This design was run with modified .lib files in place of the original ASAP7 PDK's. Gate delays, capacitances and power were changed (see the excerpt below), so these are not the results of the original ASAP7. The PDK's .lef, .gds and wire RC files are unchanged.

**src/rtl/qsn_pipe_pkg.sv**
```systemverilog
// Shared configuration for the LDPC quasi-cyclic shift network.
package configs;
  localparam int DWIDTH        = 8;
  localparam int LiftingFactor = 8;
  localparam int SEL           = $clog2(LiftingFactor);
  localparam int ZW            = SEL + 1;
  localparam int TAGW          = 4;

  typedef logic [DWIDTH-1:0] qsn_vec_t [LiftingFactor];
endpackage

```
**src/rtl/qsn_pipe_if.sv**
```systemverilog
// Beat bus of the shift network: input side and output side handshakes.
interface qsn_pipe_if
  import configs::*;
#(
  parameter int DWIDTH        = configs::DWIDTH,
  parameter int LiftingFactor = configs::LiftingFactor,
  parameter int SEL           = configs::SEL,
  parameter int ZW            = SEL + 1,
  parameter int TAGW          = configs::TAGW
);
  logic              in_valid;
  logic              in_ready;
  logic [DWIDTH-1:0] in_data [LiftingFactor];
  logic [SEL-1:0]    in_shift;
  logic [ZW-1:0]     in_z;
  logic              in_inv;
  logic [TAGW-1:0]   in_tag;
  logic              out_valid;
  logic              out_ready;
  logic [DWIDTH-1:0] out_data [LiftingFactor];
  logic [TAGW-1:0]   out_tag;
  logic              out_err;

  modport slave (
    input  in_valid, in_data, in_shift, in_z, in_inv, in_tag, out_ready,
    output in_ready, out_valid, out_data, out_tag, out_err
  );

  modport master (
    output in_valid, in_data, in_shift, in_z, in_inv, in_tag, out_ready,
    input  in_ready, out_valid, out_data, out_tag, out_err
  );
endinterface

```
**src/rtl/qsn_modz_rot.sv**
```systemverilog
// Combinational rotator: lane i takes lane (i + r) mod z; lanes >= z are zero.
// An error beat passes through untouched.
module qsn_modz_rot
  import configs::*;
#(
  parameter int DWIDTH        = configs::DWIDTH,
  parameter int LiftingFactor = configs::LiftingFactor,
  parameter int SEL           = configs::SEL,
  parameter int ZW            = SEL + 1
) (
  input  logic [DWIDTH-1:0] vec [LiftingFactor],
  input  logic [SEL-1:0]    r,
  input  logic [ZW-1:0]     z,
  input  logic              err,
  output logic [DWIDTH-1:0] rot [LiftingFactor]
);
  logic [ZW-1:0] idx;

  // i + r stays below 2z, so one conditional subtract gives the mod-z index
  always_comb begin
    idx = '0;
    for (int i = 0; i < LiftingFactor; i++) begin
      idx = ZW'(i) + ZW'(r);
      if (idx >= z) idx = idx - z;
      if (err)              rot[i] = vec[i];
      else if (ZW'(i) < z)  rot[i] = vec[idx[SEL-1:0]];
      else                  rot[i] = '0;
    end
  end
endmodule

```
**src/rtl/qsn_pipe.sv**
```systemverilog
// Two-stage registered quasi-cyclic shift network with valid/ready backpressure.
// Stage A normalises the rotation, stage B holds the rotated lanes.
module qsn_pipe
  import configs::*;
#(
  parameter int DWIDTH        = configs::DWIDTH,
  parameter int LiftingFactor = configs::LiftingFactor,
  parameter int SEL           = configs::SEL,
  parameter int ZW            = SEL + 1,
  parameter int TAGW          = 4
) (
  input logic        clk,
  input logic        rst,
  qsn_pipe_if.slave  bus
);
  logic              vld_p0, vld_p1;
  logic              adv_p0, adv_p1;
  logic [DWIDTH-1:0] data_p0 [LiftingFactor];
  logic [DWIDTH-1:0] rot_p0  [LiftingFactor];
  logic [DWIDTH-1:0] data_p1 [LiftingFactor];
  logic [TAGW-1:0]   tag_p0, tag_p1;
  logic [ZW-1:0]     z_p0;
  logic [SEL-1:0]    r_p0;
  logic              err_p0, err_p1;
  logic              err_in;

  function automatic logic beat_err(input logic [ZW-1:0] z, input logic [SEL-1:0] s);
    return (z == '0) || (z > ZW'(LiftingFactor)) || (ZW'(s) >= z);
  endfunction

  // Inverse rotation by s equals forward rotation by z - s (0 stays 0)
  function automatic logic [SEL-1:0] norm_rot(input logic [ZW-1:0] z, input logic [SEL-1:0] s,
                                              input logic inv, input logic err);
    logic [ZW-1:0] d;
    d = z - ZW'(s);
    if (err)       return '0;
    if (!inv)      return s;
    if (s == '0)   return '0;
    return d[SEL-1:0];
  endfunction

  assign err_in       = beat_err(bus.in_z, bus.in_shift);
  assign adv_p1       = !vld_p1 || bus.out_ready;
  assign adv_p0       = !vld_p0 || adv_p1;
  assign bus.in_ready = !rst && adv_p0;

  // ---- stage A: capture beat and normalised rotation
  // Stage A occupancy
  always_ff @(posedge clk) begin
    if (rst)         vld_p0 <= 1'b0;
    else if (adv_p0) vld_p0 <= bus.in_valid;
  end

  // Stage A payload, loaded only on an accepted beat
  always_ff @(posedge clk) begin
    if (adv_p0 && bus.in_valid) begin
      data_p0 <= bus.in_data;
      tag_p0  <= bus.in_tag;
      z_p0    <= bus.in_z;
      err_p0  <= err_in;
      r_p0    <= norm_rot(bus.in_z, bus.in_shift, bus.in_inv, err_in);
    end
  end

  qsn_modz_rot #(
    .DWIDTH(DWIDTH), .LiftingFactor(LiftingFactor), .SEL(SEL), .ZW(ZW)
  ) u_rot (
    .vec(data_p0), .r(r_p0), .z(z_p0), .err(err_p0), .rot(rot_p0)
  );

  // ---- stage B: rotated lanes, held while downstream stalls
  // Stage B occupancy and output payload; outputs read zero out of reset
  always_ff @(posedge clk) begin
    if (rst) begin
      vld_p1  <= 1'b0;
      data_p1 <= '{default: '0};
      tag_p1  <= '0;
      err_p1  <= 1'b0;
    end else if (adv_p1) begin
      vld_p1 <= vld_p0;
      if (vld_p0) begin
        data_p1 <= rot_p0;
        tag_p1  <= tag_p0;
        err_p1  <= err_p0;
      end
    end
  end

  assign bus.out_valid = vld_p1;
  assign bus.out_data  = data_p1;
  assign bus.out_tag   = tag_p1;
  assign bus.out_err   = err_p1;
endmodule

```
**src/flat_wrapper.sv**
```systemverilog
// flat-port wrapper written by rule: the top's interface ports become plain ports
module qsn_pipe_flat import configs::*;
#(
  parameter int DWIDTH        = configs::DWIDTH,
  parameter int LiftingFactor = configs::LiftingFactor,
  parameter int SEL           = configs::SEL,
  parameter int ZW            = SEL + 1,
  parameter int TAGW          = 4
)
  (clk, rst, bus_in_valid, bus_in_data, bus_in_shift, bus_in_z, bus_in_inv, bus_in_tag, bus_out_ready, bus_in_ready, bus_out_valid, bus_out_data, bus_out_tag, bus_out_err);
  qsn_pipe_if #(.DWIDTH(DWIDTH), .LiftingFactor(LiftingFactor), .SEL(SEL), .ZW(ZW), .TAGW(TAGW)) bus_i ();
  input logic clk;
  input logic rst;
  input wire logic [$bits(bus_i.in_valid)-1:0] bus_in_valid;
  input wire logic [$bits(bus_i.in_data)-1:0] bus_in_data;
  input wire logic [$bits(bus_i.in_shift)-1:0] bus_in_shift;
  input wire logic [$bits(bus_i.in_z)-1:0] bus_in_z;
  input wire logic [$bits(bus_i.in_inv)-1:0] bus_in_inv;
  input wire logic [$bits(bus_i.in_tag)-1:0] bus_in_tag;
  input wire logic [$bits(bus_i.out_ready)-1:0] bus_out_ready;
  output wire logic [$bits(bus_i.in_ready)-1:0] bus_in_ready;
  output wire logic [$bits(bus_i.out_valid)-1:0] bus_out_valid;
  output wire logic [$bits(bus_i.out_data)-1:0] bus_out_data;
  output wire logic [$bits(bus_i.out_tag)-1:0] bus_out_tag;
  output wire logic [$bits(bus_i.out_err)-1:0] bus_out_err;
  assign bus_i.in_valid = bus_in_valid;
  assign bus_i.in_data = {>>{bus_in_data}};
  assign bus_i.in_shift = bus_in_shift;
  assign bus_i.in_z = bus_in_z;
  assign bus_i.in_inv = bus_in_inv;
  assign bus_i.in_tag = bus_in_tag;
  assign bus_i.out_ready = bus_out_ready;
  assign bus_in_ready = bus_i.in_ready;
  assign bus_out_valid = bus_i.out_valid;
  assign bus_out_data = {>>{bus_i.out_data}};
  assign bus_out_tag = bus_i.out_tag;
  assign bus_out_err = bus_i.out_err;
  qsn_pipe #(.DWIDTH(DWIDTH), .LiftingFactor(LiftingFactor), .SEL(SEL), .ZW(ZW), .TAGW(TAGW)) u_core (.clk(clk), .rst(rst), .bus(bus_i));
endmodule
```
**config.mk**
```make
export PLATFORM = asap7
export DESIGN_NAME = qsn_pipe_flat
export DESIGN_NICKNAME = d
export VERILOG_FILES = /design/src/rtl/qsn_pipe_pkg.sv /design/src/rtl/qsn_pipe_if.sv /design/src/rtl/qsn_modz_rot.sv /design/src/rtl/qsn_pipe.sv /design/src/flat_wrapper.sv
export SDC_FILE = /design/constraint.sdc
export NUM_CORES = 1
export LEC_CHECK = 0
export ABC_AREA = 1
export BC_NLDM_LIB_FILES = /design/modified/asap7sc7p5t_AO_RVT_FF_nldm_211120.lib /design/modified/asap7sc7p5t_INVBUF_RVT_FF_nldm_220122.lib /design/modified/asap7sc7p5t_OA_RVT_FF_nldm_211120.lib /design/modified/asap7sc7p5t_SIMPLE_RVT_FF_nldm_211120.lib /design/modified/asap7sc7p5t_SEQ_RVT_FF_nldm_220123.lib
export BUFFER_PORTS_ARGS = -buffer_cell BUFx2_ASAP7_75t_R
export CAP_MARGIN = 20
export CORE_MARGIN = 0.75
export CORE_UTILIZATION = 40
export CORNER = BC
export CTS_BUF_LIST = BUFx4_ASAP7_75t_R BUFx8_ASAP7_75t_R
export CTS_CLUSTER_SIZE = 10
export DETAILED_ROUTE_END_ITERATION = 8
export PLACE_DENSITY = 0.59
export SYNTH_ARGS = -nofsm -noshare
export SYNTH_HDL_FRONTEND = slang
export SYNTH_SLANG_ARGS = --single-unit
```
**constraint.sdc**
```tcl
# times in ps, capacitances in fF
create_clock -name clk -period 370 [get_ports clk]
set_input_delay 74 -clock clk [delete_from_list [all_inputs] [get_ports clk]]
set_output_delay 74 -clock clk [all_outputs]
set_load 2 [all_outputs]
```
**asap7_excerpts/config.mk**
```make
# Some lines of asap7/config.mk
# The design's config.mk overrides what is set with ?=.
export DONT_USE_CELLS          = *x1p*_ASAP7* *xp*_ASAP7*
export DONT_USE_CELLS          += SDF* ICG*
export PLACE_DENSITY ?= 0.60
export MIN_ROUTING_LAYER       ?= M2
export MIN_CLK_ROUTING_LAYER   ?= M4
export MAX_ROUTING_LAYER       ?= M7
```
**asap7_excerpts/tech.lef**
```lef
# Some lines of asap7/lef/asap7_tech_1x_201209.lef
LAYER M2
  TYPE ROUTING ;
  DIRECTION HORIZONTAL ;
  WIDTH 0.018 ;
  PITCH 0.045 0.036 ;
END M2
LAYER M3
  TYPE ROUTING ;
  DIRECTION VERTICAL ;
  PITCH 0.036 ;
  WIDTH 0.018 ;
END M3
LAYER M4
  TYPE ROUTING ;
  DIRECTION HORIZONTAL ;
  PITCH 0.048 ;
  WIDTH 0.024 ;
END M4
LAYER M5
  TYPE ROUTING ;
  DIRECTION VERTICAL ;
  PITCH 0.048 ;
  WIDTH 0.024 ;
END M5
LAYER M6
  TYPE ROUTING ;
  DIRECTION HORIZONTAL ;
  PITCH 0.064 ;
  WIDTH 0.032 ;
END M6
LAYER M7
  TYPE ROUTING ;
  DIRECTION VERTICAL ;
  PITCH 0.064 ;
  WIDTH 0.032 ;
  TYPE ROUTING ;
  DIRECTION VERTICAL ;
END M7
# Some lines of asap7/lef/asap7sc7p5t_28_R_1x_220121a.lef
SITE asap7sc7p5t
  CLASS CORE ;
  SIZE 0.054 BY 0.270 ;
END asap7sc7p5t
```
**asap7_excerpts/setRC.tcl**
```tcl
# Some lines of asap7/setRC.tcl
# Resistance in kohm and capacitance in fF, per um of wire. Final timing uses extracted values instead.
set_layer_rc -layer M2 -resistance 4.62311E-02 -capacitance 1.84542E-01
set_layer_rc -layer M3 -resistance 3.63251E-02 -capacitance 1.53955E-01
set_layer_rc -layer M4 -resistance 2.03083E-02 -capacitance 1.89434E-01
set_layer_rc -layer M5 -resistance 1.93005E-02 -capacitance 1.71593E-01
set_layer_rc -layer M6 -resistance 1.18619E-02 -capacitance 1.76146E-01
set_layer_rc -layer M7 -resistance 1.25311E-02 -capacitance 1.47030E-01
set_wire_rc -signal -resistance 3.23151E-02 -capacitance 1.73323E-01
set_wire_rc -clock -resistance 5.13971E-02 -capacitance 1.44549E-01
```
**asap7_excerpts/modified/cells.lib**
```liberty
/* modified .lib: these are not the original PDK's values */
/* Excerpt of the modified library that the flow read. Cells: for some kinds of gate, the type with
   the most total area after synthesis (run 1). Some cells of the worst setup path after synthesis
   (run 1) are included. Delay tables are given for some arcs of that path, cut to the rows and
   columns near its slews and loads. Further tables are examples, with their first few index points
   only. All files have the units and conditions of the first. Everything else is left out. */
/* /design/modified/asap7sc7p5t_AO_RVT_FF_nldm_211120.lib (modified) */
library (asap7sc7p5t_AO_RVT_FF_nldm_211120) {
  delay_model : table_lookup;
  capacitive_load_unit (1,ff);
  leakage_power_unit : "1pW";
  time_unit : "1ps";
  voltage_unit : "1V";
  input_threshold_pct_fall : 50;
  input_threshold_pct_rise : 50;
  nom_voltage : 0.77;
  output_threshold_pct_fall : 50;
  output_threshold_pct_rise : 50;
  slew_lower_threshold_pct_fall : 10;
  slew_lower_threshold_pct_rise : 10;
  slew_upper_threshold_pct_fall : 90;
  slew_upper_threshold_pct_rise : 90;
  lu_table_template (delay_template_7x7_x1) {
    variable_1 : input_net_transition;
    variable_2 : total_output_net_capacitance;
  }
  power_lut_template (power_template_7x7_x1) {
    variable_1 : input_transition_time;
    variable_2 : total_output_net_capacitance;
  }
  cell (AOI21x1_ASAP7_75t_R) {
    area : 0.11664;
    leakage_power () {
      value : 105.838;
    }
    pin (Y) {
      direction : output;
      function : "(!A1 * !B) + (!A2 * !B)";
      timing () {
        related_pin : "A2";
        timing_sense : negative_unate;
        timing_type : combinational;
        cell_rise (delay_template_7x7_x1) {
          index_1 ("5, 10");
          index_2 ("0.36, 0.72");
          values ( \
            "4.96428, 5.68196", \
            "5.82416, 6.5816" \
          );
        }
      }
      internal_power () {
        related_pin : "B";
        when : "(!A1 * !A2)";
        rise_power (power_template_7x7_x1) {
          index_1 ("5, 10, 20");
          index_2 ("0.36, 0.72, 1.44");
          values ( \
            "0.464464, 0.471302, 0.478409", \
            "0.456648, 0.460441, 0.467134", \
            "0.462718, 0.464075, 0.46651" \
          );
        }
      }
    }
    pin (A1) {
      direction : input;
      capacitance : 1.05382;
      rise_capacitance : 1.03979;
      fall_capacitance : 1.05382;
    }
    pin (A2) {
      direction : input;
      capacitance : 0.926304;
      rise_capacitance : 0.925514;
      fall_capacitance : 0.926304;
    }
    pin (B) {
      direction : input;
      capacitance : 1.05538;
      rise_capacitance : 1.05538;
      fall_capacitance : 1.05326;
    }
  }
}
/* /design/modified/asap7sc7p5t_INVBUF_RVT_FF_nldm_220122.lib (modified) */
library (asap7sc7p5t_INVBUF_RVT_FF_nldm_211120) {
  lu_table_template (delay_template_7x7_x1) {
    variable_1 : input_net_transition;
    variable_2 : total_output_net_capacitance;
  }
  cell (BUFx2_ASAP7_75t_R) {
    area : 0.0729;
    leakage_power () {
      value : 180.915;
    }
    pin (Y) {
      direction : output;
      function : "A";
    }
    pin (A) {
      direction : input;
      capacitance : 0.669369;
      rise_capacitance : 0.669369;
      fall_capacitance : 0.668979;
    }
  }
  cell (BUFx3_ASAP7_75t_R) {
    area : 0.08748;
    pin (Y) {
      direction : output;
      function : "A";
      timing () {
        related_pin : "A";
        timing_sense : positive_unate;
        timing_type : combinational;
        cell_fall (delay_template_7x7_x1) {
          index_1 ("5, 10, 20, 40");
          index_2 ("5.76, 11.52, 23.04");
          values ( \
            "12.8716, 16.6138, 23.6933", \
            "14.1261, 17.8698, 24.9599", \
            "16.5329, 20.2866, 27.371", \
            "20.3023, 24.1298, 31.2479" \
          );
        }
      }
    }
    pin (A) {
      direction : input;
      capacitance : 0.804475;
      rise_capacitance : 0.804305;
      fall_capacitance : 0.804475;
    }
  }
  cell (INVx1_ASAP7_75t_R) {
    area : 0.04374;
    leakage_power () {
      value : 35.5517;
    }
    pin (Y) {
      direction : output;
      function : "!A";
      timing () {
        related_pin : "A";
        timing_sense : negative_unate;
        timing_type : combinational;
        cell_rise (delay_template_7x7_x1) {
          index_1 ("40, 80, 160");
          index_2 ("1.44, 2.88, 5.76, 11.52");
          values ( \
            "11.6935, 16.2949, 23.2625, 34.8693", \
            "15.8006, 21.9344, 31.3145, 45.3671", \
            "21.512, 29.6846, 42.4837, 61.2536" \
          );
        }
      }
    }
    pin (A) {
      direction : input;
      capacitance : 0.622182;
      rise_capacitance : 0.622147;
      fall_capacitance : 0.622182;
    }
  }
}
/* /design/modified/asap7sc7p5t_OA_RVT_FF_nldm_211120.lib (modified) */
library (asap7sc7p5t_OA_RVT_FF_nldm_211120) {
  lu_table_template (delay_template_7x7_x1) {
    variable_1 : input_net_transition;
    variable_2 : total_output_net_capacitance;
  }
  power_lut_template (power_template_7x7_x1) {
    variable_1 : input_transition_time;
    variable_2 : total_output_net_capacitance;
  }
  cell (OA21x2_ASAP7_75t_R) {
    area : 0.10206;
    pin (Y) {
      direction : output;
      function : "(A1 * B) + (A2 * B)";
      timing () {
        related_pin : "A1";
        timing_sense : positive_unate;
        timing_type : combinational;
        cell_rise (delay_template_7x7_x1) {
          index_1 ("20, 40");
          index_2 ("1.44, 2.88, 5.76");
          values ( \
            "14.8604, 16.7307, 19.9579", \
            "17.9265, 19.8437, 23.1094" \
          );
        }
      }
    }
    pin (A1) {
      direction : input;
      capacitance : 0.649275;
      rise_capacitance : 0.640626;
      fall_capacitance : 0.649275;
    }
    pin (A2) {
      direction : input;
      capacitance : 0.680915;
      rise_capacitance : 0.680915;
      fall_capacitance : 0.680842;
    }
    pin (B) {
      direction : input;
      capacitance : 0.668137;
      rise_capacitance : 0.668137;
      fall_capacitance : 0.660715;
    }
  }
  cell (OAI21x1_ASAP7_75t_R) {
    area : 0.11664;
    leakage_power () {
      value : 141.025;
    }
    pin (Y) {
      direction : output;
      function : "(!A1 * !A2) + (!B)";
      internal_power () {
        related_pin : "B";
        when : "(!A1 * A2)";
        rise_power (power_template_7x7_x1) {
          index_1 ("5, 10, 20");
          index_2 ("0.72, 1.44, 2.88");
          values ( \
            "0.757679, 0.77233, 0.792706", \
            "0.740127, 0.748967, 0.767647", \
            "0.740337, 0.747046, 0.754036" \
          );
        }
      }
    }
    pin (A1) {
      direction : input;
      capacitance : 1.30117;
      rise_capacitance : 1.30117;
      fall_capacitance : 1.28617;
    }
    pin (A2) {
      direction : input;
      capacitance : 1.13287;
      rise_capacitance : 1.13149;
      fall_capacitance : 1.13287;
    }
    pin (B) {
      direction : input;
      capacitance : 1.44783;
      rise_capacitance : 1.44718;
      fall_capacitance : 1.44783;
    }
  }
}
/* /design/modified/asap7sc7p5t_SIMPLE_RVT_FF_nldm_211120.lib (modified) */
library (asap7sc7p5t_SIMPLE_RVT_FF_nldm_250407) {
  lu_table_template (delay_template_7x7) {
    variable_1 : input_net_transition;
    variable_2 : total_output_net_capacitance;
  }
  cell (AND3x1_ASAP7_75t_R) {
    area : 0.08748;
    cell_leakage_power : 137.347;
    leakage_power () {
      value : 137.347;
    }
    pin (Y) {
      direction : output;
      function : "(A * B * C)";
      timing () {
        related_pin : "A";
        timing_sense : positive_unate;
        timing_type : combinational;
        cell_rise (delay_template_7x7) {
          index_1 ("5, 10, 20");
          index_2 ("0.72, 1.44, 2.88");
          values ( \
            "20.6844, 24.0461, 29.7865", \
            "22.3334, 25.6764, 31.4079", \
            "25.6021, 28.9627, 34.7122" \
          );
        }
      }
    }
    pin (A) {
      direction : input;
      capacitance : 0.601056;
      rise_capacitance : 0.600228;
      fall_capacitance : 0.601056;
    }
    pin (B) {
      direction : input;
      capacitance : 0.563451;
      rise_capacitance : 0.563451;
      fall_capacitance : 0.553174;
    }
    pin (C) {
      direction : input;
      capacitance : 0.593784;
      rise_capacitance : 0.593784;
      fall_capacitance : 0.5828;
    }
  }
  cell (FAx1_ASAP7_75t_R) {
    area : 0.20412;
    cell_leakage_power : 301.04;
    leakage_power () {
      value : 301.04;
    }
    pin (CON) {
      direction : output;
      function : "(!A * !B) + (!A * !CI) + (!B * !CI)";
    }
    pin (SN) {
      direction : output;
      function : "(A * B * !CI) + (A * !B * CI) + (!A * B * CI) + (!A * !B * !CI)";
      timing () {
        related_pin : "A";
        timing_sense : non_unate;
        timing_type : combinational;
        cell_fall (delay_template_7x7) {
          index_1 ("10, 20, 40, 80");
          index_2 ("2.88, 5.76, 11.52");
          values ( \
            "74.6213, 122.77, 218.89", \
            "77.9445, 126.141, 222.4", \
            "84.1792, 132.701, 228.949", \
            "95.1465, 145.014, 241.888" \
          );
        }
      }
    }
    pin (A) {
      direction : input;
      capacitance : 2.63583;
      rise_capacitance : 2.63583;
      fall_capacitance : 2.63341;
    }
    pin (B) {
      direction : input;
      capacitance : 2.89215;
      rise_capacitance : 2.88794;
      fall_capacitance : 2.89215;
    }
    pin (CI) {
      direction : input;
      capacitance : 2.13016;
      rise_capacitance : 2.12726;
      fall_capacitance : 2.13016;
    }
  }
  cell (NAND2x1_ASAP7_75t_R) {
    area : 0.08748;
    cell_leakage_power : 139.474;
    leakage_power () {
      value : 139.474;
    }
    pin (Y) {
      direction : output;
      function : "(!A) + (!B)";
      timing () {
        related_pin : "A";
        timing_sense : negative_unate;
        timing_type : combinational;
        cell_rise (delay_template_7x7) {
          index_1 ("5, 10");
          index_2 ("0.72, 1.44, 2.88");
          values ( \
            "8.45288, 10.6353, 14.8777", \
            "10.2394, 12.4349, 16.7062" \
          );
        }
      }
    }
    pin (A) {
      direction : input;
      capacitance : 1.25162;
      rise_capacitance : 1.25162;
      fall_capacitance : 1.21256;
    }
    pin (B) {
      direction : input;
      capacitance : 1.25344;
      rise_capacitance : 1.25157;
      fall_capacitance : 1.25344;
    }
  }
  cell (NOR2x1_ASAP7_75t_R) {
    area : 0.08748;
    cell_leakage_power : 83.0299;
    leakage_power () {
      value : 83.0299;
    }
    pin (Y) {
      direction : output;
      function : "(!A * !B)";
      timing () {
        related_pin : "B";
        timing_sense : negative_unate;
        timing_type : combinational;
        cell_fall (delay_template_7x7) {
          index_1 ("20, 40, 80");
          index_2 ("1.44, 2.88, 5.76");
          values ( \
            "15.4258, 21.0739, 30.3903", \
            "19.5978, 27.01, 38.548", \
            "25.1652, 34.9091, 50.195" \
          );
        }
      }
    }
    pin (A) {
      direction : input;
      capacitance : 1.25286;
      rise_capacitance : 1.21066;
      fall_capacitance : 1.25286;
    }
    pin (B) {
      direction : input;
      capacitance : 1.26982;
      rise_capacitance : 1.26982;
      fall_capacitance : 1.26756;
    }
  }
  cell (OR2x2_ASAP7_75t_R) {
    area : 0.08748;
    cell_leakage_power : 163.402;
    leakage_power () {
      value : 163.402;
    }
    pin (Y) {
      direction : output;
      function : "(A) + (B)";
      timing () {
        related_pin : "A";
        timing_sense : positive_unate;
        timing_type : combinational;
        cell_rise (delay_template_7x7) {
          index_1 ("5, 10, 20");
          index_2 ("1.44, 2.88");
          values ( \
            "15.9977, 18.6357", \
            "17.7457, 20.3768", \
            "21.0402, 23.6712" \
          );
        }
      }
    }
    pin (A) {
      direction : input;
      capacitance : 0.694684;
      rise_capacitance : 0.679428;
      fall_capacitance : 0.694684;
    }
    pin (B) {
      direction : input;
      capacitance : 0.692171;
      rise_capacitance : 0.692171;
      fall_capacitance : 0.69148;
    }
  }
  cell (XOR2x2_ASAP7_75t_R) {
    area : 0.16038;
    cell_leakage_power : 160.874;
    leakage_power () {
      value : 160.874;
    }
    pin (Y) {
      direction : output;
      function : "(A * !B) + (!A * B)";
      timing () {
        related_pin : "A";
        timing_sense : non_unate;
        timing_type : combinational;
        cell_rise (delay_template_7x7) {
          index_1 ("5, 10, 20");
          index_2 ("1.44, 2.88");
          values ( \
            "18.7767, 20.8782", \
            "19.9694, 22.0742", \
            "22.0438, 24.1503" \
          );
        }
      }
    }
    pin (A) {
      direction : input;
      capacitance : 1.04562;
      rise_capacitance : 0.964655;
      fall_capacitance : 1.04562;
    }
    pin (B) {
      direction : input;
      capacitance : 1.13583;
      rise_capacitance : 1.13583;
      fall_capacitance : 1.12896;
    }
  }
}
/* /design/modified/asap7sc7p5t_SEQ_RVT_FF_nldm_220123.lib (modified) */
library (asap7sc7p5t_SEQ_RVT_FF_nldm_220123) {
  lu_table_template (delay_template_7x7) {
    variable_1 : input_net_transition;
    variable_2 : total_output_net_capacitance;
  }
  power_lut_template (passive_power_template_7x1) {
    variable_1 : input_transition_time;
  }
  cell (DFFHQNx1_ASAP7_75t_R) {
    area : 0.2916;
    leakage_power () {
      value : 168.782;
    }
    pin (QN) {
      direction : output;
      function : "IQN";
      timing () {
        related_pin : "CLK";
        timing_sense : non_unate;
        timing_type : rising_edge;
        cell_fall (delay_template_7x7) {
          index_1 ("5, 10");
          index_2 ("1.44, 2.88, 5.76, 11.52");
          values ( \
            "41.5152, 48.216, 58.4936, 75.6356", \
            "43.2878, 49.9902, 60.2666, 77.3916" \
          );
        }
      }
    }
    pin (CLK) {
      direction : input;
      capacitance : 0.52201;
      rise_capacitance : 0.517449;
      fall_capacitance : 0.52201;
      internal_power () {
        when : "(!D * !QN)";
        fall_power (passive_power_template_7x1) {
          index_1 ("5, 10, 20");
          values ( \
            "0.759136, 0.753008, 0.747554" \
          );
        }
      }
    }
    pin (D) {
      direction : input;
      capacitance : 0.62135;
      rise_capacitance : 0.62135;
      fall_capacitance : 0.619256;
    }
    ff (IQN,IQNN) {
      clocked_on : "CLK";
      next_state : "!D";
    }
  }
}
```
(results with the modified .lib)
### Cells and area after synthesis (run 1), for the excerpt's cell types

Cells by type
* DFFHQNx1: number 147, area 42.865 sq um
* AOI21x1: number 308, area 35.925 sq um
* OAI21x1: number 183, area 21.345 sq um
* OA21x2: number 196, area 20.004 sq um
* BUFx2: number 129, area 9.404 sq um
* INVx1: number 208, area 9.098 sq um
* NAND2x1: number 91, area 7.961 sq um
* AND3x1: number 65, area 5.686 sq um
* NOR2x1: number 42, area 3.674 sq um
* BUFx3: number 25, area 2.187 sq um
* XOR2x2: number 9, area 1.443 sq um
* FAx1: number 6, area 1.225 sq um
* OR2x2: number 2, area 0.175 sq um
* types not in the excerpt (16): number 475, area 47.400 sq um
* total: number 1886, area 208.392 sq um

### Cell delays on the worst setup path before layout (run 1)

Ideal clock, no wire load.

* path type: register to register
* clock arrival at the launching flip-flop: 0.0 ps

Arcs
* DFFHQNx1: arc CLK->QN, transitions rise->fall, input slew 0.0 ps, load capacitance 3.67 fF, arc delay 49.3 ps
* BUFx6f: arc A->Y, transitions fall->fall, input slew 33.0 ps, load capacitance 10.49 fF, arc delay 18.2 ps
* BUFx3: arc A->Y, transitions fall->fall, input slew 10.2 ps, load capacitance 10.30 fF, arc delay 17.1 ps
* NOR2x1: arc B->Y, transitions fall->rise, input slew 15.6 ps, load capacitance 2.33 fF, arc delay 18.1 ps
* NOR2x1: arc B->Y, transitions rise->fall, input slew 25.2 ps, load capacitance 1.74 fF, arc delay 17.8 ps
* INVx2: arc A->Y, transitions fall->rise, input slew 20.2 ps, load capacitance 9.30 fF, arc delay 15.6 ps
* FAx1: arc A->SN, transitions rise->fall, input slew 23.4 ps, load capacitance 3.81 fF, arc delay 94.6 ps
* INVx1: arc A->Y, transitions fall->rise, input slew 85.6 ps, load capacitance 3.24 fF, arc delay 23.7 ps
* OA21x2: arc A1->Y, transitions rise->rise, input slew 29.3 ps, load capacitance 0.80 fF, arc delay 15.5 ps
* BUFx3: arc A->Y, transitions rise->rise, input slew 5.5 ps, load capacitance 7.00 fF, arc delay 13.6 ps
* BUFx2: arc A->Y, transitions rise->rise, input slew 13.3 ps, load capacitance 13.69 fF, arc delay 25.2 ps
* AOI21x1: arc B->Y, transitions rise->fall, input slew 33.8 ps, load capacitance 1.05 fF, arc delay 8.2 ps
* AOI21x1: arc A1->Y, transitions fall->rise, input slew 10.5 ps, load capacitance 1.45 fF, arc delay 7.6 ps
* OAI21x1: arc B->Y, transitions rise->fall, input slew 12.8 ps, load capacitance 0.93 fF, arc delay 6.5 ps
* AOI21x1: arc A2->Y, transitions fall->rise, input slew 7.7 ps, load capacitance 0.62 fF, arc delay 6.0 ps

* arrival: 336.9 ps
* required time: 352.5 ps
* slack: 15.5 ps

(results with the modified .lib)
==> results of run 1 <==
==> per-layer routing <==
metal	GRT usage	vias up	share of wire
M1	-	6629	-
M2	0.3392	10280	0.36
M3	0.3000	1504	0.48
M4	0.05418	213	0.12
M5	0.04182	2	0.036
M6	0	0	0.00013
M7	0	-	0
==> cells in the mapped netlist (6+ instances only) <==
master      n  area (µm²)
INVx1     208       9.098
AOI22x1     7       1.021
AOI211x1   51       8.923
AND3x1     65       5.686
OAI21x1   183       21.35
NOR2x1     42       3.674
NAND2x2     6      0.8748
BUFx6f      6      0.8748
FAx1        6       1.225
OA21x2    196       20.00
NAND2x1    91       7.961
XOR2x2      9       1.443
AO21x1    370       32.37
BUFx2     129       9.404
DFFHQNx1  147       42.87
BUFx3      25       2.187
AND2x2      8      0.6998
INVx2      13      0.7582
AOI21x1   308       35.93
==> cells in the final DEF (no fill, tap or decap), types with 7 or more instances in the layout <==
master,instances
DFFHQNx1,146
AND3x1,65
NAND2x1,90
XOR2x2,9
AOI22x1,7
AND2x2,8
NAND2x2,7
BUFx2,150
BUFx6f,8
AO21x1,370
AOI211x1,51
BUFx3,40
BUFx8,18
NOR2x1,41
OA21x2,196
AOI21x1,308
OAI21x1,183
INVx1,208
INVx2,13
==> cell type report <==
type                            count  area (µm²)
Sequential cell                   147       42.88
Tap cell                          168       4.899
Timing Repair Buffer              199       15.80
Multi-Input combinational cell   1355       143.0
Fill cell                        2769       295.5
Inverter                          223       10.02
Clock inverter                     13       1.545
Clock buffer                       18       3.149
==> metrics by stage <==
stage | util | std cells | setup WS [ps] | instance area [µm²] | hold slack [ps]
global route | 0.4283 | 2123 | 2.828 | 221.3 | 33.62
global placement | 0.4182 | 2089 | 21.40 | 216.1 | 37.44
finish | 0.4283 | 2123 | 10.77 | 221.3 | 36.89
CTS | 0.4280 | 2122 | 22.54 | 221.2 | 30.10
floorplan | - | 1886 | 15.53 | 208.4 | 36.28
detailed placement | 0.4189 | 2091 | 17.89 | 216.5 | 37.85
==> state kept, by name, indices dropped and copies added, names as in the netlist <==
register              cells
u_core.tag_p0             4
u_core.r_p0               3
u_core.bus.out_data      64
u_core.bus.out_valid      1
u_core.z_p0               4
u_core.bus.out_tag        4
u_core.bus.out_err        1
u_core.err_p0             1
u_core.data_p0           64
u_core.vld_p0             1
==> critical path, delay by kind of cell (launching register included) <==
family,cells,cell delay (ps)
adder cells (fa/ha/maj),1,110
AO/OA/AOI/OAI,5,81
buffers and inverters,3,57
flip-flops,1,46
AND/OR/NAND/NOR,2,42
==> power groups by stage <==
stage	clock network [mW]	logic, mW	registers, mW
2_1_floorplan	0	2.30	0.764
3_3_place_gp	0	2.50	0.815
3_5_place_dp	0	2.52	0.815
4_1_cts	0.535	2.53	0.799
5_1_grt	0.555	2.63	0.803
6_report	0.532	2.58	0.803
==> worst max-delay path by stage <==
stage	startpoint	to	slack (ps)	cells after the start
global placement	u_core.z_p0[0]	u_core.bus.out_data[62]	21	12
CTS	u_core.r_p0[0]	u_core.bus.out_data[22]	23	13
floorplan	u_core.r_p0[1]	u_core.bus.out_data[6]	16	14
detailed placement	u_core.r_p0[0]	u_core.bus.out_data[39]	18	11
finish	u_core.r_p0[0]	u_core.bus.out_data[33]	11	11
global route	u_core.r_p0[0]	u_core.bus.out_data[39]	3	11
==> kinds of logic (layout without fill, tap and decap cells) <==
group | Yosys count | after routing
compound gates | 1119 | 1119
fa+ha+maj | 6 | 6
buf+inv | 384 | 453
flops | 147 | 147
simple gates | 216 | 216
xor+xnor | 14 | 14
==> results.py, run 1 <==
metrics = {
    "status": {
        "outcome": "complete, no violations",
    },
    "yosys": {
        "syn_area_um2": 208.4,
        "syn_nets": 1972,
        "synthXorXnorAreaFrac": 0.01084,
        "synth_comb_area_leader": "compound AO/OA/AOI/OAI gates",
        "synth_warnings": 1,
        "synth.distinct_cells": 29,
        "ys_seq_area_frac": 0.2057,
        "yosys.area_share.simple": 0.09263,
        "synth-async-reset-ratio": 0,
        "syn_inst": 1886,
        "synth_compound_area_frac": 0.5765,
        "synth_area_per_cell_um2": 0.1105,
        "synth-seq-cells": 147,
        "synth_fa_ha_area_frac": 0.005877,
        "ys.flop_type": "DFFHQNx1",
    },
    "worst_hold_path": {
        "holdPathEnd": "u_core.data_p0[4]",
        "hp-start": "bus_in_data[4]",
        "hold-path-cell-count": 2,
        "holdCritPathClass": "in2reg",
    },
    "global_routing": {
        "grt_pass1_wl_mm": 10.47,
        "grt_pass1_vias": 16070,
        "grt_usage": 0.1511,
        "grt_max_degree": 68,
        "grt-ovfl-total": 0,
    },
    "drt": {
        "drt_iter0_markers": 395,
        "wl_m3_mm": 3.588,
        "routed-wl-m4_um": 920,
        "drtAntennaViolNets": 0,
        "wl_m2_mm": 2.679,
        "drt_wl_total_mm": 7.461,
        "vias_per_cell": 8.774,
        "dr.pass1.iters": 4,
        "route.detailed.drc": 0,
        "wl_per_cell_um": 3.514,
        "via_count": 18630,
    },
    "clock_tree": {
        "cts-htree-levels": 4,
        "clkLatencyLatePin_ps": 44,
        "clock-sinks": 147,
        "cts_hold_buf": 0,
        "cts_tree": "done",
        "cts_buffer_depth": 2,
        "clk_pin_slew_ps": 11,
        "ctsRootBufferMaster": "BUFx8",
        "post-cts-setup-buffer-count": 0,
        "cts_resized": 0,
        "cts_made_buffers": 17,
    },
    "place": {
        "place_congestion": 0.6842,
        "port-buffer-count": 150,
        "place_hpwl_mm": 5.513,
    },
    "setup_path": {
        "max_stage_delay_ps": 110,
        "path_cells": "BUFx6f > NOR2x1 > NOR2x1 > INVx2 > FAx1 > OA21x2 > INVx1 > AO21x1 > AOI21x1 > OAI21x1 > AOI21x1",
        "cp.required_ps": 403,
        "r2r_slack_ps": 11,
        "crit_type": "reg2reg",
        "slowest_stage": "FAx1",
        "startpoint_type": "flip-flop",
        "rr_worst_depth": 11,
        "r2r_end": "u_core.bus.out_data[33]",
        "cp_max_fo": 16,
        "reg2reg_from": "u_core.r_p0[0]",
        "critPathArrivalTime_ps": 392,
        "cp-end-kind": "flip-flop",
    },
    "cells_and_area": {
        "diodes": 0,
        "fin_nets": 2029,
        "drive_gt1_frac": 0.2430,
        "area_delta_synth_final_pct": 6.213,
    },
    "pwr": {
        "ir_worst_vdd_mv": 4.338,
        "leakagePower_nw": 182.1,
        "p_clk_frac": 0.136,
        "power_frac_seq": 0.205,
        "comb_power_share": 0.659,
        "p_switching_mw": 1.736,
        "power_mw": 3.911,
        "p_int_mw": 2.175,
        "powerDensity_mw_per_mm2": 17670,
        "swShare": 0.4439,
    },
    "floorplan": {
        "die_w_um": 24.32,
        "core_area_um2": 516.8,
        "top_level_ports": 151,
        "fp.dieArea_um2": 591.7,
        "rows": 84,
        "die_height_um": 24.32,
        "initial_core_util": 0.4032,
    },
    "timing": {
        "setup_viol_count_final": 0,
        "fmax_mhz": 2784,
        "slew_violations": 0,
        "rsz0062_at_grt": "false",
        "fin_crit_sh": 0.9709,
        "finalHoldViolations": 0,
        "slew_headroom": 0.4344,
        "fin_skew_ps": 5.313,
        "period_minus_slack_ps": 359.2,
        "fin_setup_tns_ps": 0,
        "worst_pin_slew_ps": 181.0,
    },
    "flow_run": {
        "drv_cap": 0,
    },
}
No activity file was read; power rests on OpenSTA's default activity.
==> run 2: changes to the inputs <==
BUFFER_PORTS_ARGS = -buffer_cell BUFx4_ASAP7_75t_R   (was -buffer_cell BUFx2_ASAP7_75t_R)
(results with the modified .lib)
==> run 2 against run 1 <==
Compared with the run above:
- non-clock buffer count shrank 6
- sequential share of layout area shrank 0.28 points
- hold slack gained 0.83 ps
- setup slack gained 4.5 ps
- sequential power is essentially flat
- first-iteration DRC count grew 17%
- clock skew grew 7.1 ps
==> results.py, run 2 (synthesis gave the netlist of run 1 again) <==
metrics = {
    "status": {
        "outcome": "complete, no violations",
    },
    "setup_path": {
        "crit_type": "reg2reg",
        "cp_max_fo": 24,
        "startpoint_type": "flip-flop",
        "cp-end-kind": "flip-flop",
        "crit_top_cell": "INVx1",
        "reg2reg_from": "u_core.z_p0[0]",
        "max_stage_delay_ps": 70,
        "path_cells": "INVx1 > NAND2x1 > INVx1 > FAx1 > FAx1 > OA21x2 > INVx1 > OA21x2 > AOI21x1 > AO21x1 > AO21x1 > AOI21x1",
        "slowest_stage": "FAx1",
        "cp.required_ps": 403,
        "crit_start": "u_core.z_p0[0]",
        "critPathArrivalTime_ps": 387,
    },
    "drt": {
        "wl_m3_mm": 3.597,
        "wl_m2_mm": 2.711,
        "via_count": 18460,
        "dr.pass1.iters": 4,
        "drt_wl_total_mm": 7.524,
        "routed-wl-m4_um": 885,
        "drt_iter0_markers": 461,
        "route.detailed.drc": 0,
        "drtAntennaViolNets": 0,
        "wl_per_cell_um": 3.552,
        "vias_per_cell": 8.716,
    },
    "floorplan": {
        "initial_core_util": 0.4032,
        "fp.dieArea_um2": 591.7,
        "rows": 84,
        "die_w_um": 24.32,
        "top_level_ports": 151,
        "core_area_um2": 516.8,
        "die_height_um": 24.32,
    },
    "clock_tree": {
        "clk_pin_slew_ps": 11,
        "cts_hold_buf": 0,
        "cts_made_buffers": 17,
        "clkLatencyLatePin_ps": 52,
        "cts_buffer_depth": 2,
        "clock-sinks": 147,
        "cts_resized": 0,
        "cts-htree-levels": 4,
        "ctsRootBufferMaster": "BUFx8",
        "post-cts-setup-buffer-count": 0,
        "cts_tree": "done",
    },
    "cells_and_area": {
        "nFillCells": 2794,
        "diodes": 0,
        "fin_area_um2": 224.6,
        "final_cell_mix": "AO21x1, AOI21x1, INVx1",
        "final_common_cell": "AO21x1",
        "ff_latch_area_um2": 42.88,
        "multi_input_area_um2": 143.0,
        "finalNonFillerCells": 2118,
        "fin_nets": 2023,
        "area_delta_synth_final_pct": 7.787,
        "drive_gt1_frac": 0.2400,
    },
    "timing": {
        "fin_setup_tns_ps": 0,
        "fmax_mhz": 2819,
        "finalHoldViolations": 0,
        "slew_violations": 0,
        "fin_skew_ps": 12.39,
        "whs_ps": 37.72,
        "slew_headroom": 0.3815,
        "rsz0062_at_grt": "false",
        "setup_viol_count_final": 0,
        "fin_crit_sh": 0.9588,
        "worst_pin_slew_ps": 197.9,
        "period_minus_slack_ps": 354.8,
    },
    "worst_hold_path": {
        "hp-start": "u_core.bus.out_tag[1]",
        "holdCritPathClass": "reg2reg",
    },
    "global_routing": {
        "grt_pass1_vias": 15970,
        "grt_max_degree": 70,
        "grt-ovfl-total": 0,
        "grt_usage": 0.1527,
        "grt_pass1_wl_mm": 10.55,
    },
    "flow_run": {
        "drv_cap": 0,
    },
    "place": {
        "port-buffer-count": 150,
        "place_hpwl_mm": 5.396,
        "post_dp_cell_area_um2": 220.2,
        "dp.cells": 2086,
        "place_congestion": 0.6757,
    },
    "pwr": {
        "ir_worst_vdd_mv": 4.672,
        "power_mw": 3.919,
        "powerDensity_mw_per_mm2": 17450,
        "leakagePower_nw": 190.0,
    },
}
==> run 2: cell count changes in the layout (fill, tap and decap cells not counted), sizes merged <==
cell / before / now
BUF: 217 / 210
CKINVDC: 2 / 1
INV: 234 / 237
==> run 2: metrics by stage <==
stage / setup slack (ps) / utilization
final: 15.24 / 0.4346
after global routing: 8.645 / 0.4346
after CTS: 20.37 / 0.4346
after detailed placement: 18.36 / 0.4261
after global placement: 23.36 / 0.4257
after floorplan: 15.53 / -
==> run 2: path summary, 6_finish.rpt <==
| kind | end | slack [ps] | depth (start not counted) |
|---|---|---|---|
| max | u_core.bus.out_data[62] | 15 | 12 |
| min | u_core.bus.out_tag[1] | 38 | 1 |
| max reg2reg | u_core.bus.out_data[62] | 15 | 12 |
| min reg2reg | u_core.bus.out_tag[1] | 38 | 1 |
==> run 2: where the power goes <==
group	switching, mW	internal (mW)
Sequential	0.106	0.696
Clock	0.264	0.257
Combinational	1.36	1.23
Total	1.73	2.19
==> run 2: routing by layer <==
layer  GRT usage  vias to the layer above  part of all wire
M1             -                     6618                 -
M2        0.3413                    10060              0.36
M3        0.3024                     1510              0.48
M4       0.05181                      269              0.12
M5       0.04780                        0             0.044
M6             0                        0                 0
M7             0                        -                 0
==> run 2: cell type report <==
class	count	share of cell area
Tap cell	168	0.02181
Sequential cell	147	0.1909
Timing Repair Buffer	193	0.08620
Multi-Input combinational cell	1355	0.6368
Clock buffer	17	0.01324
Inverter	223	0.04459
Clock inverter	15	0.006426
==> run 2: worst max-delay path: cells and delay by family, from the launching register on <==
family	cells	cell delay, ps
AND/OR/NAND/NOR	1	11
flip-flops	1	58
buffers and inverters	3	68
adder cells (fa/ha/maj)	2	120
AO/OA/AOI/OAI	6	78
==> run 3: changes to the inputs <==
ABC_AREA = not set   (was 1)
(results with the modified .lib)
==> run 3 against run 2 <==
Compared with the run above:
- via count is 7.5% higher
- maximum frequency is 2.9% lower
- count of clock-buffer cells in the layout is 1 higher
- utilization is 0.79 points higher
- global-route usage is 0.39 points higher
- register-to-register slack worse by 11 ps
- sequential share of layout area is 0.44 points lower
- critical path type unchanged
==> results.py, run 3 <==
metrics = {
    "status": {
        "outcome": "complete, no violations",
    },
    "setup_path": {
        "crit_top_cell": "BUFx3",
        "cp.depth": 14,
        "max_stage_delay_ps": 48,
        "r2r_end": "u_core.bus.out_data[60]",
        "crit_type": "reg2reg",
        "rr_worst_depth": 14,
        "reg2reg_from": "u_core.z_p0[0]",
        "r2r_slack_ps": 5,
        "cp_max_fo": 18,
        "startpoint_type": "flip-flop",
        "critPathArrivalTime_ps": 401,
        "cp.required_ps": 405,
        "crit_start": "u_core.z_p0[0]",
        "cp_top_family": "simple AND/OR/NAND/NOR gates",
        "path_cells": "INVx2 > AND2x4 > FAx1 > BUFx3 > FAx1 > BUFx3 > AND3x1 > OR2x2 > BUFx3 > NAND2x1 > OA211x2 > OR3x1 > AO32x1 > OA21x2",
        "crit_end": "u_core.bus.out_data[60]",
        "slowest_stage": "DFFHQNx1",
        "cp-end-kind": "flip-flop",
        "worst-path-buf-inv": 4,
    },
    "drt": {
        "via_count": 19840,
        "drt_wl_total_mm": 7.887,
        "wl_m2_mm": 2.815,
        "route.detailed.drc": 0,
        "vias_per_cell": 9.376,
        "drt_iter0_markers": 707,
        "routed-wl-m4_mm": 1.074,
        "wl_m3_mm": 3.715,
        "drtAntennaViolNets": 0,
        "dr.pass1.iters": 7,
        "wl_per_cell_um": 3.727,
    },
    "yosys": {
        "synth_warnings": 1,
        "ys_seq_area_frac": 0.2039,
        "synth-seq-cells": 147,
        "synth.area.top_cells": "DFFHQNx1, OA211x2, AO21x1",
        "synth_most_common_cell": "AO21x1",
        "synth.top_cell.area_share": 0.2039,
        "ys.flop_type": "DFFHQNx1",
        "synth_area_per_cell_um2": 0.1122,
        "synth-async-reset-ratio": 0,
        "yosys.area.top_type": "DFFHQNx1",
        "synth_common_cells": "AO21x1, OA211x2, AND3x1, INVx1, BUFx2",
        "syn_nets": 1960,
        "syn_inst": 1874,
        "syn_area_um2": 210.2,
        "synth.distinct_cells": 45,
    },
    "pwr": {
        "p_clk_frac": 0.153,
        "p_switching_mw": 1.379,
        "power_mw": 3.702,
        "swShare": 0.3725,
        "p_int_mw": 2.323,
        "powerDensity_mw_per_mm2": 16110,
        "leakagePower_nw": 245.0,
        "ir_worst_vdd_mv": 3.567,
        "power_frac_seq": 0.218,
        "comb_power_share": 0.629,
    },
    "cells_and_area": {
        "fin_nets": 2021,
        "final_common_cell": "AO21x1",
        "final_cell_mix": "AO21x1, OA211x2, AND3x1",
        "finalNonFillerCells": 2116,
        "diodes": 0,
        "drive_gt1_frac": 0.3907,
        "fin_util": 0.4426,
        "multi_input_area_um2": 146.0,
        "ff_latch_area_um2": 42.87,
        "fin_area_um2": 229.8,
        "nFillCells": 2730,
        "area_delta_synth_final_pct": 9.306,
    },
    "timing": {
        "fin_crit_sh": 0.9876,
        "period_minus_slack_ps": 365.4,
        "worst_pin_slew_ps": 148.3,
        "finalHoldViolations": 0,
        "fmax_mhz": 2737,
        "slew_headroom": 0.5366,
        "whs_ps": 37.73,
        "slew_violations": 0,
        "fin_skew_ps": 7.872,
        "setup_viol_count_final": 0,
        "rsz0062_at_grt": "false",
    },
    "clock_tree": {
        "clock-sinks": 147,
        "ctsRootBufferMaster": "BUFx8",
        "cts_made_buffers": 17,
        "cts-htree-levels": 4,
        "cts_hold_buf": 0,
        "cts_tree": "done",
        "cts_buffer_depth": 2,
        "clkLatencyLatePin_ps": 45,
        "clk_pin_slew_ps": 13,
    },
    "flow_run": {
        "drv_cap": 0,
    },
    "floorplan": {
        "top_level_ports": 151,
        "die_height_um": 24.43,
        "core_area_um2": 519.3,
        "rows": 84,
        "initial_core_util": 0.4049,
        "fp.dieArea_um2": 596.6,
        "die_w_um": 24.43,
    },
    "global_routing": {
        "grt_pass1_vias": 16600,
        "grt_usage": 0.1566,
        "grt-ovfl-total": 0,
        "grt_max_degree": 70,
        "grt_pass1_wl_mm": 10.92,
    },
    "worst_hold_path": {
        "hp-start": "bus_in_tag[1]",
        "holdCritPathClass": "in2reg",
        "hold-path-cell-count": 2,
    },
    "place": {
        "place_congestion": 0.6386,
        "port-buffer-count": 150,
        "post_dp_cell_area_um2": 224.1,
        "dp.cells": 2081,
        "place_hpwl_mm": 5.702,
    },
}
==> run 3: changes by cell type in the layout (fill, tap and decap cells not counted), sizes merged, moves of 54 or more <==
cell,delta
OA211,+181
AOI21,-292
AO21,-159
INV,-57
OAI21,-163
AND3,+113
OR3,+132
AND2,+88
OA21,-54
==> run 3: what timing repair did <==
item,in CTS,in global routing
setup buffers,1,1
pin swaps,1,1
cloned,0,1
gates resized for setup,0,1
setup endpoints to repair,14,11
==> run 3: power groups by stage <==
stage	registers, mW	logic [mW]	clock network [mW]
2_1_floorplan	0.768	2.06	0
3_3_place_gp	0.822	2.27	0
3_5_place_dp	0.820	2.28	0
4_1_cts	0.805	2.29	0.564
5_1_grt	0.808	2.37	0.584
6_report	0.808	2.33	0.565
==> run 3: final cells by class <==
class                      count  share of cell area
tap                          168             0.02132
sequential                   147              0.1865
inverter                     170             0.03293
clock buffer                  18             0.01370
clock inverter                14            0.009707
multi-input combinational   1371              0.6355
timing repair buffer         228              0.1004
==> run 3: how the worst min path moves through the flow <==
| stage | to | slack (ps) |
|---|---|---|
| 2_1_floorplan | u_core.bus.out_data[28] | 39 |
| 3_5_place_dp | u_core.bus.out_data[25] | 41 |
| 4_1_cts | u_core.tag_p0[3] | 35 |
| 6_report | u_core.tag_p0[1] | 38 |
| 5_1_grt | u_core.tag_p0[2] | 34 |
| 3_3_place_gp | u_core.bus.out_data[29] | 41 |
==> run 3: cells by family (layout without fill, tap and decap cells) <==
group                      after synthesis  in the layout  synth area share
xor gates and xnor gates                14             14           0.01082
buffers and inverters                  357            430            0.1044
AOI/OAI and AO/OA                      729            729            0.4056
and+or+nand+nor                        617            618            0.2669
DFF                                    147            147            0.2039
adders and majority gates               10             10          0.008322
==> run 3: layer usage <==
layer / GRT usage / up-vias / share of wire
M7: 0 / - / 0
M6: 0 / 0 / 0
M3: 0.3068 / 1796 / 0.47
M1: - / 6958 / -
M5: 0.04438 / 2 / 0.036
M2: 0.3531 / 10860 / 0.36
M4: 0.05876 / 222 / 0.14
==> run 3: metrics by stage <==
stage               setup slack [ps]  TNS (ps)
floorplan                     -64.99    -962.0
global placement              -9.552    -73.40
detailed placement            -13.80    -128.2
CTS                            2.959         0
global route                 0.06017         0
finish                         4.582         0
